--- config.mk ---
export PLATFORM = ihp-sg13g2
export DESIGN_NAME = dual_issue_ctrl_stage
export DESIGN_NICKNAME = d
export VERILOG_FILES = /design/src/rtl/dual_issue_ctrl_stage.sv
export SDC_FILE = /design/constraint.sdc
export NUM_CORES = 1
export LEC_CHECK = 0
export BUFFER_PORTS_ARGS = -buffer_cell sg13g2_buf_1
export CAP_MARGIN = 5
export CELL_PAD_IN_SITES_DETAIL_PLACEMENT = 0
export CELL_PAD_IN_SITES_GLOBAL_PLACEMENT = 1
export CORE_MARGIN = 22
export CORE_UTILIZATION = 40
export CTS_BUF_LIST = sg13g2_buf_4 sg13g2_buf_8
export DETAILED_ROUTE_END_ITERATION = 8
export PLACE_DENSITY_LB_ADDON = 0.1
export SLEW_MARGIN = 20
export SYNTH_ARGS = -nofsm -noshare
export SYNTH_HDL_FRONTEND = slang
export SYNTH_SLANG_ARGS = --single-unit
--- constraint.sdc ---
create_clock -name clk -period 2.9 [get_ports clk]
set_input_delay 0.87 -clock clk [delete_from_list [all_inputs] [get_ports clk]]
set_output_delay 0.87 -clock clk [all_outputs]
set_load 0.005 [all_outputs]
--- src/rtl/dual_issue_ctrl_stage.sv ---
// Dual-slot control decoder (slot 1 ALU, slot 2 mem/branch/jump) with a one-entry registered output.
// Latency: 1 cycle from accept to out_valid; controls hold while out_valid && !out_ready.
// Backpressure: in_ready = !exc_valid && (!out_valid || out_ready); an illegal bundle blocks issue until exc_ack.
//
// Optional build macro: CTRL_PERF_CNT_EN adds saturating bundle_cnt / nop_slot_cnt outputs.
// Ports: clk, rst_n (async active-low); in_valid/in_ready + opcode1/opcode2 input bundle;
//        flush drops the registered word; out_valid/out_ready + slot-1/slot-2 control outputs;
//        exc_valid/exc_cause/exc_opcode1/exc_opcode2 + exc_ack illegal-opcode exception.
module dual_issue_ctrl_stage #(
    parameter int OP1_W = 7,
    parameter int OP2_W = 5,
    parameter int CNT_W = 16
) (
    input  logic             clk,
    input  logic             rst_n,
    input  logic             in_valid,
    output logic             in_ready,
    input  logic [OP1_W-1:0] opcode1,
    input  logic [OP2_W-1:0] opcode2,
    input  logic             flush,
    output logic             out_valid,
    input  logic             out_ready,
    output logic             regWrite1,
    output logic             flagWrite1,
    output logic             g1DstReg,
    output logic [1:0]       aluSrc1,
    output logic [1:0]       aluSrc2,
    output logic [1:0]       aluOp,
    output logic             regWrite2,
    output logic             flagWrite2,
    output logic             memRd,
    output logic             memWr,
    output logic             branch,
    output logic             jump,
    output logic             exc_valid,
    output logic [1:0]       exc_cause,
    output logic [OP1_W-1:0] exc_opcode1,
    output logic [OP2_W-1:0] exc_opcode2,
`ifdef CTRL_PERF_CNT_EN
    output logic [CNT_W-1:0] bundle_cnt,
    output logic [CNT_W-1:0] nop_slot_cnt,
`endif
    input  logic             exc_ack
);

    typedef struct packed {
        logic       rw1;
        logic       fw1;
        logic       g1;
        logic [1:0] src1;
        logic [1:0] src2;
        logic [1:0] op;
        logic       rw2;
        logic       fw2;
        logic       mem_rd;
        logic       mem_wr;
        logic       br;
        logic       jmp;
    } ctrl_t;

    ctrl_t      dec;
    ctrl_t      ctrl_q;
    logic       legal1;
    logic       legal2;
    logic       nop1;
    logic       nop2;
    logic [4:0] op5;
    logic       accept;
    logic       illegal;

    // Only the top five and low two bits of opcode1 and the low five of opcode2 carry meaning.
    logic unused_opcode_bits;
    assign unused_opcode_bits = ^{opcode1, opcode2};

    assign op5 = opcode1[OP1_W-1 -: 5];

    always_comb begin
        dec    = '0;
        legal1 = 1'b1;
        legal2 = 1'b1;
        nop1   = 1'b0;
        nop2   = 1'b0;

        case (op5)
            5'b00100: begin // add
                dec.rw1  = 1'b1;
                dec.fw1  = 1'b1;
                dec.src2 = 2'b10;
                dec.op   = 2'b01;
            end
            5'b00011: begin // sub
                dec.rw1  = 1'b1;
                dec.fw1  = 1'b1;
                dec.g1   = 1'b1;
                dec.src1 = 2'b01;
                dec.op   = 2'b10;
            end
            5'b01000: begin // cmp/shift: only the 01 sub-op writes back
                dec.rw1  = (opcode1[1:0] == 2'b01);
                dec.fw1  = 1'b1;
                dec.g1   = 1'b1;
                dec.src1 = 2'b10;
                dec.src2 = 2'b01;
                dec.op   = 2'b11;
            end
            5'b00000: nop1 = 1'b1;
            default:  legal1 = 1'b0;
        endcase

        case (opcode2[4:0])
            5'b10001: begin // load
                dec.rw2    = 1'b1;
                dec.fw2    = 1'b1;
                dec.mem_rd = 1'b1;
            end
            5'b10000: dec.mem_wr = 1'b1;
            5'b11100: dec.jmp    = 1'b1;
            5'b11010: dec.br     = 1'b1;
            5'b00000: nop2       = 1'b1;
            default:  legal2     = 1'b0;
        endcase
    end

    assign illegal  = !legal1 || !legal2;
    assign in_ready = !exc_valid && (!out_valid || out_ready);
    assign accept   = in_valid && in_ready;

    // Priority: flush > accept (legal issue / illegal squash) > plain consume.
    always_ff @(posedge clk or negedge rst_n) begin
        if (!rst_n) begin
            out_valid   <= 1'b0;
            ctrl_q      <= '0;
            exc_valid   <= 1'b0;
            exc_cause   <= 2'b00;
            exc_opcode1 <= '0;
            exc_opcode2 <= '0;
        end else begin
            if (flush) begin
                out_valid <= 1'b0;
                ctrl_q    <= '0;
            end else if (accept && !illegal) begin
                out_valid <= 1'b1;
                ctrl_q    <= dec;
            end else if (accept) begin
                // Whole bundle squashed: the legal slot must not issue on its own.
                out_valid   <= 1'b0;
                ctrl_q      <= '0;
                exc_valid   <= 1'b1;
                exc_cause   <= {!legal2, !legal1};
                exc_opcode1 <= opcode1;
                exc_opcode2 <= opcode2;
            end else if (out_valid && out_ready) begin
                out_valid <= 1'b0;
                ctrl_q    <= '0;
            end

            // No accept can occur while exc_valid is set, so this never races the latch above.
            if (exc_valid && exc_ack) begin
                exc_valid <= 1'b0;
                exc_cause <= 2'b00;
            end
        end
    end

    assign regWrite1  = ctrl_q.rw1;
    assign flagWrite1 = ctrl_q.fw1;
    assign g1DstReg   = ctrl_q.g1;
    assign aluSrc1    = ctrl_q.src1;
    assign aluSrc2    = ctrl_q.src2;
    assign aluOp      = ctrl_q.op;
    assign regWrite2  = ctrl_q.rw2;
    assign flagWrite2 = ctrl_q.fw2;
    assign memRd      = ctrl_q.mem_rd;
    assign memWr      = ctrl_q.mem_wr;
    assign branch     = ctrl_q.br;
    assign jump       = ctrl_q.jmp;

`ifdef CTRL_PERF_CNT_EN
    logic [1:0]     nop_n;
    logic [CNT_W:0] nop_sum;
    logic           count_en;

    assign count_en = accept && !illegal && !flush;
    assign nop_n    = {1'b0, nop1} + {1'b0, nop2};
    // One extra bit catches overflow so the counter can clamp instead of wrapping.
    assign nop_sum  = {1'b0, nop_slot_cnt} + {{(CNT_W-1){1'b0}}, nop_n};

    always_ff @(posedge clk or negedge rst_n) begin
        if (!rst_n) begin
            bundle_cnt   <= '0;
            nop_slot_cnt <= '0;
        end else if (count_en) begin
            if (bundle_cnt != {CNT_W{1'b1}}) begin
                bundle_cnt <= bundle_cnt + 1'b1;
            end
            nop_slot_cnt <= nop_sum[CNT_W] ? {CNT_W{1'b1}} : nop_sum[CNT_W-1:0];
        end
    end
`else
    localparam int unused_cnt_w = CNT_W;
`endif

endmodule

==> results of run 1 <==
[path summary, 6_finish.rpt]
check	startpoint	end	slack, ps	cells after the start
worst max-delay path	out_ready	in_ready	810	4
worst min register to register	flagWrite1	flagWrite1	280	2
max in group asynchronous	rst_n	flagWrite1	1410	3
worst max register to register	exc_valid	memWr	1650	6
min in group asynchronous	rst_n	exc_opcode1[1]	960	1
worst min-delay path	flagWrite1	flagWrite1	280	2
[cell usage in the layout (no fill, tap or decap), types with 2 or more instances in the layout]
cell       n
buf_1     56
nor3_1     2
dfrbpq_1  27
mux2_1     8
and2_1     5
or2_1      3
nand2b_1   5
a21oi_1    3
a22oi_1    2
o21ai_1   19
a21o_1     3
mux2_2     3
buf_4      5
nand2_1   18
inv_1      5
nand3_1    3
nand4_1    2
nor2_1     6
[tightest hold or removal path: cells and delay by family (launching register included)]
family             cells  cell delay [ps]
AOI/OAI and AO/OA      1               40
DFF                    1              180
and+or+nand+nor        1               30
[registers in the layout (all words and copies together), names as in the netlist, 2 cells and up]
register	flops
aluOp	2
aluSrc2	2
exc_cause	2
exc_opcode1	7
exc_opcode2	5
[cells by family after synthesis]
kind of cell,after synthesis,share of synthesized area
AND/OR/NAND/NOR,49,0.1820
flip-flops,27,0.5768
AO/OA/AOI/OAI,27,0.1131
multiplexers,11,0.08940
buffers and inverters,11,0.03877
[layout make-up]
type                    count  area [um2]  area share
clock inverters             1       5.443    0.002008
clock buffers               5       72.58     0.02677
multi-input cells          87       881.8      0.3253
inverters                   4       21.77    0.008032
flip-flops and latches     27        1323      0.4880
repair buffers             56       406.4      0.1499
[layer usage]
layer / vias up / track usage / wire (um)
Metal2: 452 / 0.1060 / 2206
Metal3: 4 / 0.08521 / 2377
Metal5: - / 0 / 0
Metal4: 0 / 0 / 7
Metal1: 556 / - / -
[where the power goes]
part	switching (mW)	internal [mW]
sequential	0.0134	0.557
combinational	0.0444	0.0486
clock	0.0794	0.0649
total	0.137	0.670
[metrics by stage]
step	total power, mW	utilization	setup slack [ps]	std cells
2_1_floorplan	0.6234	-	969.7	125
3_3_place_gp	0.6729	0.4864	794.9	174
3_5_place_dp	0.6745	0.4864	696.8	174
4_1_cts	0.8137	0.5008	809.5	180
5_1_grt	0.8365	0.5008	785.3	180
6_report	0.8079	0.5008	813.3	180
==> key figures, run 1 <==
Outcome
  • Status: finished clean

Detailed routing
  • Drt initial violations: 30
  • Avg Vias per Cell: 5.622
  • Drt drc: 0
  • WL final: 4591 um
  • Final antenna-violating net count: 0
  • Routed WL per cell: 25.51 um
  • Via Count: 1012
  • TritonRoute pass-1 iters: 4

STA
  • Tcrit/Tclk final: 0.7195
  • Final worst clock skew: 4.685 ps
  • Max Clock Freq: 479.2 MHz
  • Slew HR: 0.8855
  • Final setup violation count: 0
  • Worst hold slack: 284.5 ps
  • Minimum clock period: 2087 ps
  • Final-report max-slew violation count: 0
  • RSZ-0062 raised after global routing: false
  • Worst-Margin Slew: 287.2 ps
  • Final Hold Viols: 0
  • Max-fanout violation count: 0
  • Final setup TNS: 0 ps

Logic synthesis
  • Top post-synthesis cells by count: dfrbpq_1, o21ai_1, nand2_1
  • Largest cells by area after synthesis: dfrbpq_1, o21ai_1, mux2_1
  • Post-Syn Area: 2293 um2
  • Cell taking the most area after synthesis: dfrbpq_1
  • Synthesized flop and latch total: 27
  • Synth cell types: 23
  • Yosys warnings: 1
  • Most common flop cell mapped by yosys: dfrbpq_1
  • Most common cell in the netlist: dfrbpq_1
  • Synthesized area per cell: 18.35 um2
  • Syn_nets: 143
  • Mapped Cells: 125
  • Sequential-to-total area share from yosys stat: 0.5768
  • Synth top area share: 0.5768

Setup path
  • Critical Path Start Type: input pin
  • Crit path cell chain: buf_1 -> nand2b_1 -> and2_1 -> buf_1
  • Worst-path maximum fanout: 3
  • Worst path max stage delay: 110 ps
  • Crit path capture type: primary output
  • Top Family by Delay on Critical Path: simple AND/OR/NAND/NOR gates
  • Worst Setup Path Type: in -> out
  • Required @ worst endpoint: 2030 ps
  • Crit-path slowest cell: nand2b_1
  • CP arrival: 1220 ps
  • Buf+Inv Stages, Crit Path: 2
  • Most used cell along the critical path: buf_1

Power and ir drop
  • Power density cells: 298.0 nW/um2
  • Peak VDD IR: 3.010 mV
  • Leak: 177.1 nW

Cells and area
  • Nets: 199
  • Final instance area: 2711 um2
  • Inserted Diodes: 0
  • Area added between synthesis and finish: 18.20%
  • Share of layout cells above drive strength 1: 0.05000
  • # fillers: 334

Die
  • Core area: 5412 um2
  • Die width: 119.7 um
  • I/O Pins: 50
  • Initial Util: 0.4237
  • TAP cells: 0
  • DIE AREA: 14330 um2
  • Row Count: 19
  • Die height: 119.7 um

GRT
  • Vias in the first global route: 1163
  • Initial antenna violation count: 0
  • Tot GR Track Use: 0.04726
  • Largest net degree at the start of global routing: 9
  • Grt ovf: 0
  • First-pass GRT wire length: 7286 um

Min path
  • Hold Path Class: reg -> reg

CTS
  • CTS root buf: buf_4
  • Post-CTS setup buffers: 0
  • Post-CTS resize count: 0
  • Total CTS buffers: 5
  • Max clock buf depth: 2
  • CTS tree: built
  • # clock sinks: 27
  • Worst-path clk slew: 50 ps
  • H-tree Lvls: 2
  • CTS Hold Bufs: 0
  • Worst-skew pair later-pin latency: 200 ps

Placement
  • Hpwl dp: 3882 um
  • Area after DPL: 2633 um2
  • Final GP Congestion: 0.5182
  • Port bufs: 49

Run
  • Max Cap Violations: 0
No activity file was read; power rests on OpenSTA's default activity.
==> inputs of run 2 (changes only) <==
--- a/config.mk
+++ b/config.mk
@@ -10,7 +10,7 @@
 export CELL_PAD_IN_SITES_DETAIL_PLACEMENT = 0
 export CELL_PAD_IN_SITES_GLOBAL_PLACEMENT = 1
 export CORE_MARGIN = 22
-export CORE_UTILIZATION = 40
+export CORE_UTILIZATION = 36
 export CTS_BUF_LIST = sg13g2_buf_4 sg13g2_buf_8
 export DETAILED_ROUTE_END_ITERATION = 8
 export PLACE_DENSITY_LB_ADDON = 0.1
==> constraint.sdc (replaced) <==
create_clock -name clk -period 1.8 [get_ports clk]
set_input_delay 0.54 -clock clk [delete_from_list [all_inputs] [get_ports clk]]
set_output_delay 0.54 -clock clk [all_outputs]
set_load 0.005 [all_outputs]
==> run 2 against run 1 <==
Clock-buffer cell count unchanged. Register-to-register slack lost 970 ps. Clock skew decreased by 2.7 ps. Final area rose by 1.9%. Combinational power increased by 65%. Setup slack lost 530 ps. Utilization shrank 4.2 points. Sequential cell count unchanged. First-iteration DRC count rose by 67%. Cell count increased by 3.9%. Highest routed layer unchanged.
==> key figures, run 2 (synthesis results as in run 1) <==
Outcome
  • Status: finished clean

Die
  • TAP cells: 0
  • Row Count: 20
  • Initial Util: 0.3807
  • Core area: 6024 um2
  • I/O Pins: 50
  • Die height: 123.8 um
  • Die width: 123.8 um
  • DIE AREA: 15330 um2

CTS
  • Post-CTS resize count: 0
  • Total CTS buffers: 5
  • Worst-path clk slew: 50 ps
  • Post-CTS setup buffers: 0
  • # clock sinks: 27
  • CTS Hold Bufs: 0
  • Max clock buf depth: 2
  • CTS root buf: buf_4
  • CTS tree: built
  • H-tree Lvls: 2
  • Worst-skew pair later-pin latency: 200 ps

STA
  • Tcrit/Tclk final: 0.8413
  • Worst-Margin Slew: 258.1 ps
  • Slew HR: 0.8971
  • Minimum clock period: 1514 ps
  • Max Clock Freq: 660.4 MHz
  • Max-fanout violation count: 0
  • Final worst clock skew: 2.026 ps
  • Final-report max-slew violation count: 0
  • Final Hold Viols: 0
  • Final setup violation count: 0
  • RSZ-0062 raised after global routing: false
  • Final setup TNS: 0 ps

Cells and area
  • Most common cell after layout, fill and taps aside: buf_1
  • Top flop regs: exc_opcode1 x7, exc_opcode2 x5
  • Most frequent cells in the layout: buf_1, dfrbpq_1, o21ai_1
  • Largest Register: exc_opcode1
  • Area added between synthesis and finish: 20.41%
  • Inserted Diodes: 0
  • Nets: 206
  • Final core utilization: 0.4584
  • Share of layout cells above drive strength 1: 0.04813
  • Flip-flop count of the largest register after layout: 7

GRT
  • Largest net degree at the start of global routing: 9
  • Vias in the first global route: 1199
  • Initial antenna violation count: 0
  • Tot GR Track Use: 0.04679
  • Grt ovf: 0
  • First-pass GRT wire length: 7696 um

Detailed routing
  • Drt initial violations: 50
  • WL final: 5045 um
  • Final antenna-violating net count: 0
  • TritonRoute pass-1 iters: 4
  • Drt drc: 0
  • Routed WL per cell: 26.98 um
  • Via Count: 1068
  • Avg Vias per Cell: 5.711

Setup path
  • Critical Path Start Type: input pin
  • R2R depth: 6
  • Worst path max stage delay: 230 ps
  • Required @ worst endpoint: 1880 ps
  • Crit path capture type: flop
  • Top Family by Delay on Critical Path: simple AND/OR/NAND/NOR gates
  • Buf+Inv Stages, Crit Path: 2
  • Crit-path slowest cell: buf_1
  • Worst-path maximum fanout: 8
  • Worst Setup Path Type: in -> reg
  • FF-to-FF Start: exc_valid
  • R2r endpoint: exc_opcode1[4]
  • Crit path cell chain: buf_1 -> nor2_1 -> nand4_1 -> and3_1 -> o21ai_1 -> buf_1 -> mux2_2
  • Most used cell along the critical path: buf_1
  • CP arrival: 1600 ps
  • Setup slack, reg-to-reg: 680 ps

Min path
  • Hold path cells: 2
  • Hold Path Class: reg -> reg
  • Hold path start: memWr
  • Hold EP: memWr

Placement
  • Final GP Congestion: 0.5255
  • Port bufs: 49
  • Hpwl dp: 4245 um

Power and ir drop
  • Peak VDD IR: 3.475 mV
  • Power density cells: 472.1 nW/um2
  • Leak: 210.7 nW

Run
  • Max Cap Violations: 0
run 2: changes by cell type in the layout (fill, tap and decap cells not counted), sizes merged:
cell and delta:
buf +7
run 2: cell type report:
| class | instances | area, um2 |
|---|---|---|
| fillers | 391 | 3262 |
| flip-flops and latches | 27 | 1323 |
| multi-input cells | 87 | 881.8 |
| repair buffers | 63 | 457.2 |
| clock buffers | 5 | 72.58 |
| inverters | 4 | 21.77 |
| clock inverters | 1 | 5.443 |
run 2: layer usage:
| metal | routed length, um | vias up | track usage |
|---|---|---|---|
| Metal4 | 86 | 0 | 0 |
| Metal3 | 2441 | 16 | 0.07553 |
| Metal2 | 2517 | 480 | 0.1167 |
| Metal5 | 0 | - | 0 |
| Metal1 | - | 572 | - |
run 2: worst max-delay path by stage:
stage          slack, ps              to  cells after the start  startpoint
3_5_place_dp          80  exc_opcode1[4]                      7  opcode2[0]
6_report             290  exc_opcode1[4]                      7  opcode2[0]
4_1_cts              290  exc_opcode1[4]                      7  opcode2[0]
3_3_place_gp         140  exc_opcode1[5]                      7  opcode2[0]
5_1_grt              200  exc_opcode1[4]                      7  opcode2[0]
2_1_floorplan        200  exc_opcode1[0]                      6  opcode1[5]
run 2: power by group:
group / total, mW / switching, mW / internal (mW)
clock network: 0.229 / 0.124 / 0.104
logic: 0.154 / 0.0740 / 0.0797
registers: 0.921 / 0.0236 / 0.898
run 2: metrics by stage:
stage	cell area (um2)	total power, mW	hold WS (ps)	setup slack, ps	cells
after floorplan	2293	1.004	269.7	199.7	125
after global placement	2684	1.087	270.4	135.2	181
after detailed placement	2684	1.092	275.7	81.76	181
after CTS	2762	1.324	289.8	285.8	187
after global routing	2762	1.361	308.6	204.3	187
final	2762	1.304	284.6	285.7	187
run 2: worst register-to-register path: stages (launching register included):
cell      delay [ps]
dfrbpq_1         220
nor2b_1          100
nand2_1           80
nor2_1           140
o21ai_1           90
buf_1            190
mux2_2           190
==> inputs of run 3 (changes only) <==
==> constraint.sdc (replaced) <==
create_clock -name clk -period 1.3 [get_ports clk]
set_input_delay 0.39 -clock clk [delete_from_list [all_inputs] [get_ports clk]]
set_output_delay 0.39 -clock clk [all_outputs]
set_load 0.005 [all_outputs]
==> run 3 against run 2 <==
Clock power grew 38%. Final area grew 8.3%. Sequential share of layout area shrank 3.7 points. Combinational power grew 52%. Die area is the same. Sequential cell count is the same. Critical endpoint unchanged. Largest cell class unchanged. Highest routed layer unchanged.
==> key figures, run 3 (synthesis results as in run 1) <==
Cells and area
  • Most frequent cells in the layout: buf_1, dfrbpq_1, o21ai_1
  • Nets: 232
  • Share of layout cells above drive strength 1: 0.07042
  • Top flop regs: exc_opcode1 x7, exc_opcode2 x5
  • Inserted Diodes: 0
  • # fillers: 370
  • Final core utilization: 0.4967
  • Multi-input gate area: 881.8 um2
  • Flip-flop count of the largest register after layout: 7
  • Area added between synthesis and finish: 30.46%
  • Largest Register: exc_opcode1
  • Final instance area: 2992 um2
  • Most common cell after layout, fill and taps aside: buf_1
  • FF+latch area: 1323 um2

Power and ir drop
  • Peak VDD IR: 4.066 mV
  • Leak: 200.6 nW
  • Power density cells: 609.4 nW/um2

STA
  • Final-report max-slew violation count: 0
  • Final setup violation count: 0
  • RSZ-0062 raised after global routing: false
  • Slew HR: 0.9043
  • Max-fanout violation count: 0
  • Final Hold Viols: 0
  • Setup slack after layout: 80.98 ps
  • Worst-Margin Slew: 240.0 ps
  • Minimum clock period: 1219 ps
  • Tcrit/Tclk final: 0.9377
  • Final setup TNS: 0 ps
  • Max Clock Freq: 820.3 MHz
  • Worst hold slack: 285.0 ps
  • Final worst clock skew: 4.577 ps

GRT
  • First-pass GRT wire length: 7898 um
  • Tot GR Track Use: 0.04705
  • Largest net degree at the start of global routing: 9
  • Grt ovf: 0
  • Vias in the first global route: 1253
  • Initial antenna violation count: 0

Detailed routing
  • Via Count: 1092
  • Drt drc: 0
  • Final antenna-violating net count: 0
  • Avg Vias per Cell: 5.127
  • TritonRoute pass-1 iters: 4
  • WL final: 4930 um
  • Routed WL per cell: 23.15 um
  • Drt initial violations: 35

CTS
  • # clock sinks: 27
  • Post-CTS setup buffers: 0
  • CTS Hold Bufs: 0
  • Max clock buf depth: 2
  • H-tree Lvls: 2
  • Total CTS buffers: 5
  • CTS root buf: buf_4
  • Post-CTS resize count: 0
  • CTS tree: built
  • Worst-path clk slew: 50 ps
  • Worst-skew pair later-pin latency: 190 ps

Die
  • Row Count: 20
  • Die width: 123.8 um
  • Core area: 6024 um2
  • TAP cells: 0
  • DIE AREA: 15330 um2
  • I/O Pins: 50
  • Die height: 123.8 um
  • Initial Util: 0.3807

Setup path
  • Required @ worst endpoint: 1380 ps
  • Worst Setup Path Type: in -> reg
  • R2r endpoint: aluSrc1[0]
  • Setup slack, reg-to-reg: 250 ps
  • R2R depth: 6
  • Crit. Startpoint: opcode2[0]
  • Critical Path Start Type: input pin
  • FF-to-FF Start: exc_valid
  • Crit path capture type: flop
  • Crit path capture: exc_opcode1[4]
  • CP arrival: 1300 ps
  • Worst-path maximum fanout: 8

Placement
  • Port bufs: 49
  • Hpwl dp: 4255 um
  • Pre-CTS setup slack: -137.6 ps
  • Final GP Congestion: 0.5335
  • Area after DPL: 2914 um2

Outcome
  • Status: finished clean

Run
  • Max Cap Violations: 0

Min path
  • Hold Path Class: reg -> reg
run 3: metrics by stage:
| stage | std cells | total power, mW |
|---|---|---|
| 6_report | 213 | 1.823 |
| 4_1_cts | 213 | 1.850 |
| 3_5_place_dp | 207 | 1.533 |
| 5_1_grt | 213 | 1.902 |
| 2_1_floorplan | 125 | 1.391 |
| 3_3_place_gp | 207 | 1.528 |
run 3: routing by layer:
layer   wire length, um  up-vias  GRT usage  part of all wire
Metal1                -      623          -                 -
Metal2             2612      465     0.1136              0.53
Metal3             2306        4    0.07874              0.47
Metal4               11        0          0            0.0022
Metal5                0        -          0                 0
run 3: final cells by class:
type / instances / share of cell area
flip-flops and latches: 27 / 0.4421
clock buffers: 5 / 0.02426
inverters: 4 / 0.007884
repair buffers: 89 / 0.2292
clock inverters: 1 / 0.001819
multi-input cells: 87 / 0.2947
run 3: worst min-delay path by stage:
stage                     endpoint  depth (start not counted)  startpoint
after floorplan             branch                          2      branch
after global placement       memWr                          2       memWr
after detailed placement     memWr                          2       memWr
after CTS                    memWr                          2       memWr
after global routing      aluOp[0]                          2    aluOp[0]
final                        memWr                          2       memWr
run 3: report_power, final:
group	total (mW)	switching (mW)	internal (mW)
clock	0.316	0.171	0.145
sequential	1.27	0.0307	1.24
combinational	0.234	0.106	0.127
total	1.82	0.308	1.51
run 3: worst max-delay path: stages:
cell,delay [ps]
buf_1,80
nand3b_1,140
a21o_1,140
and3_1,80
o21ai_1,110
buf_4,160
mux2_2,190
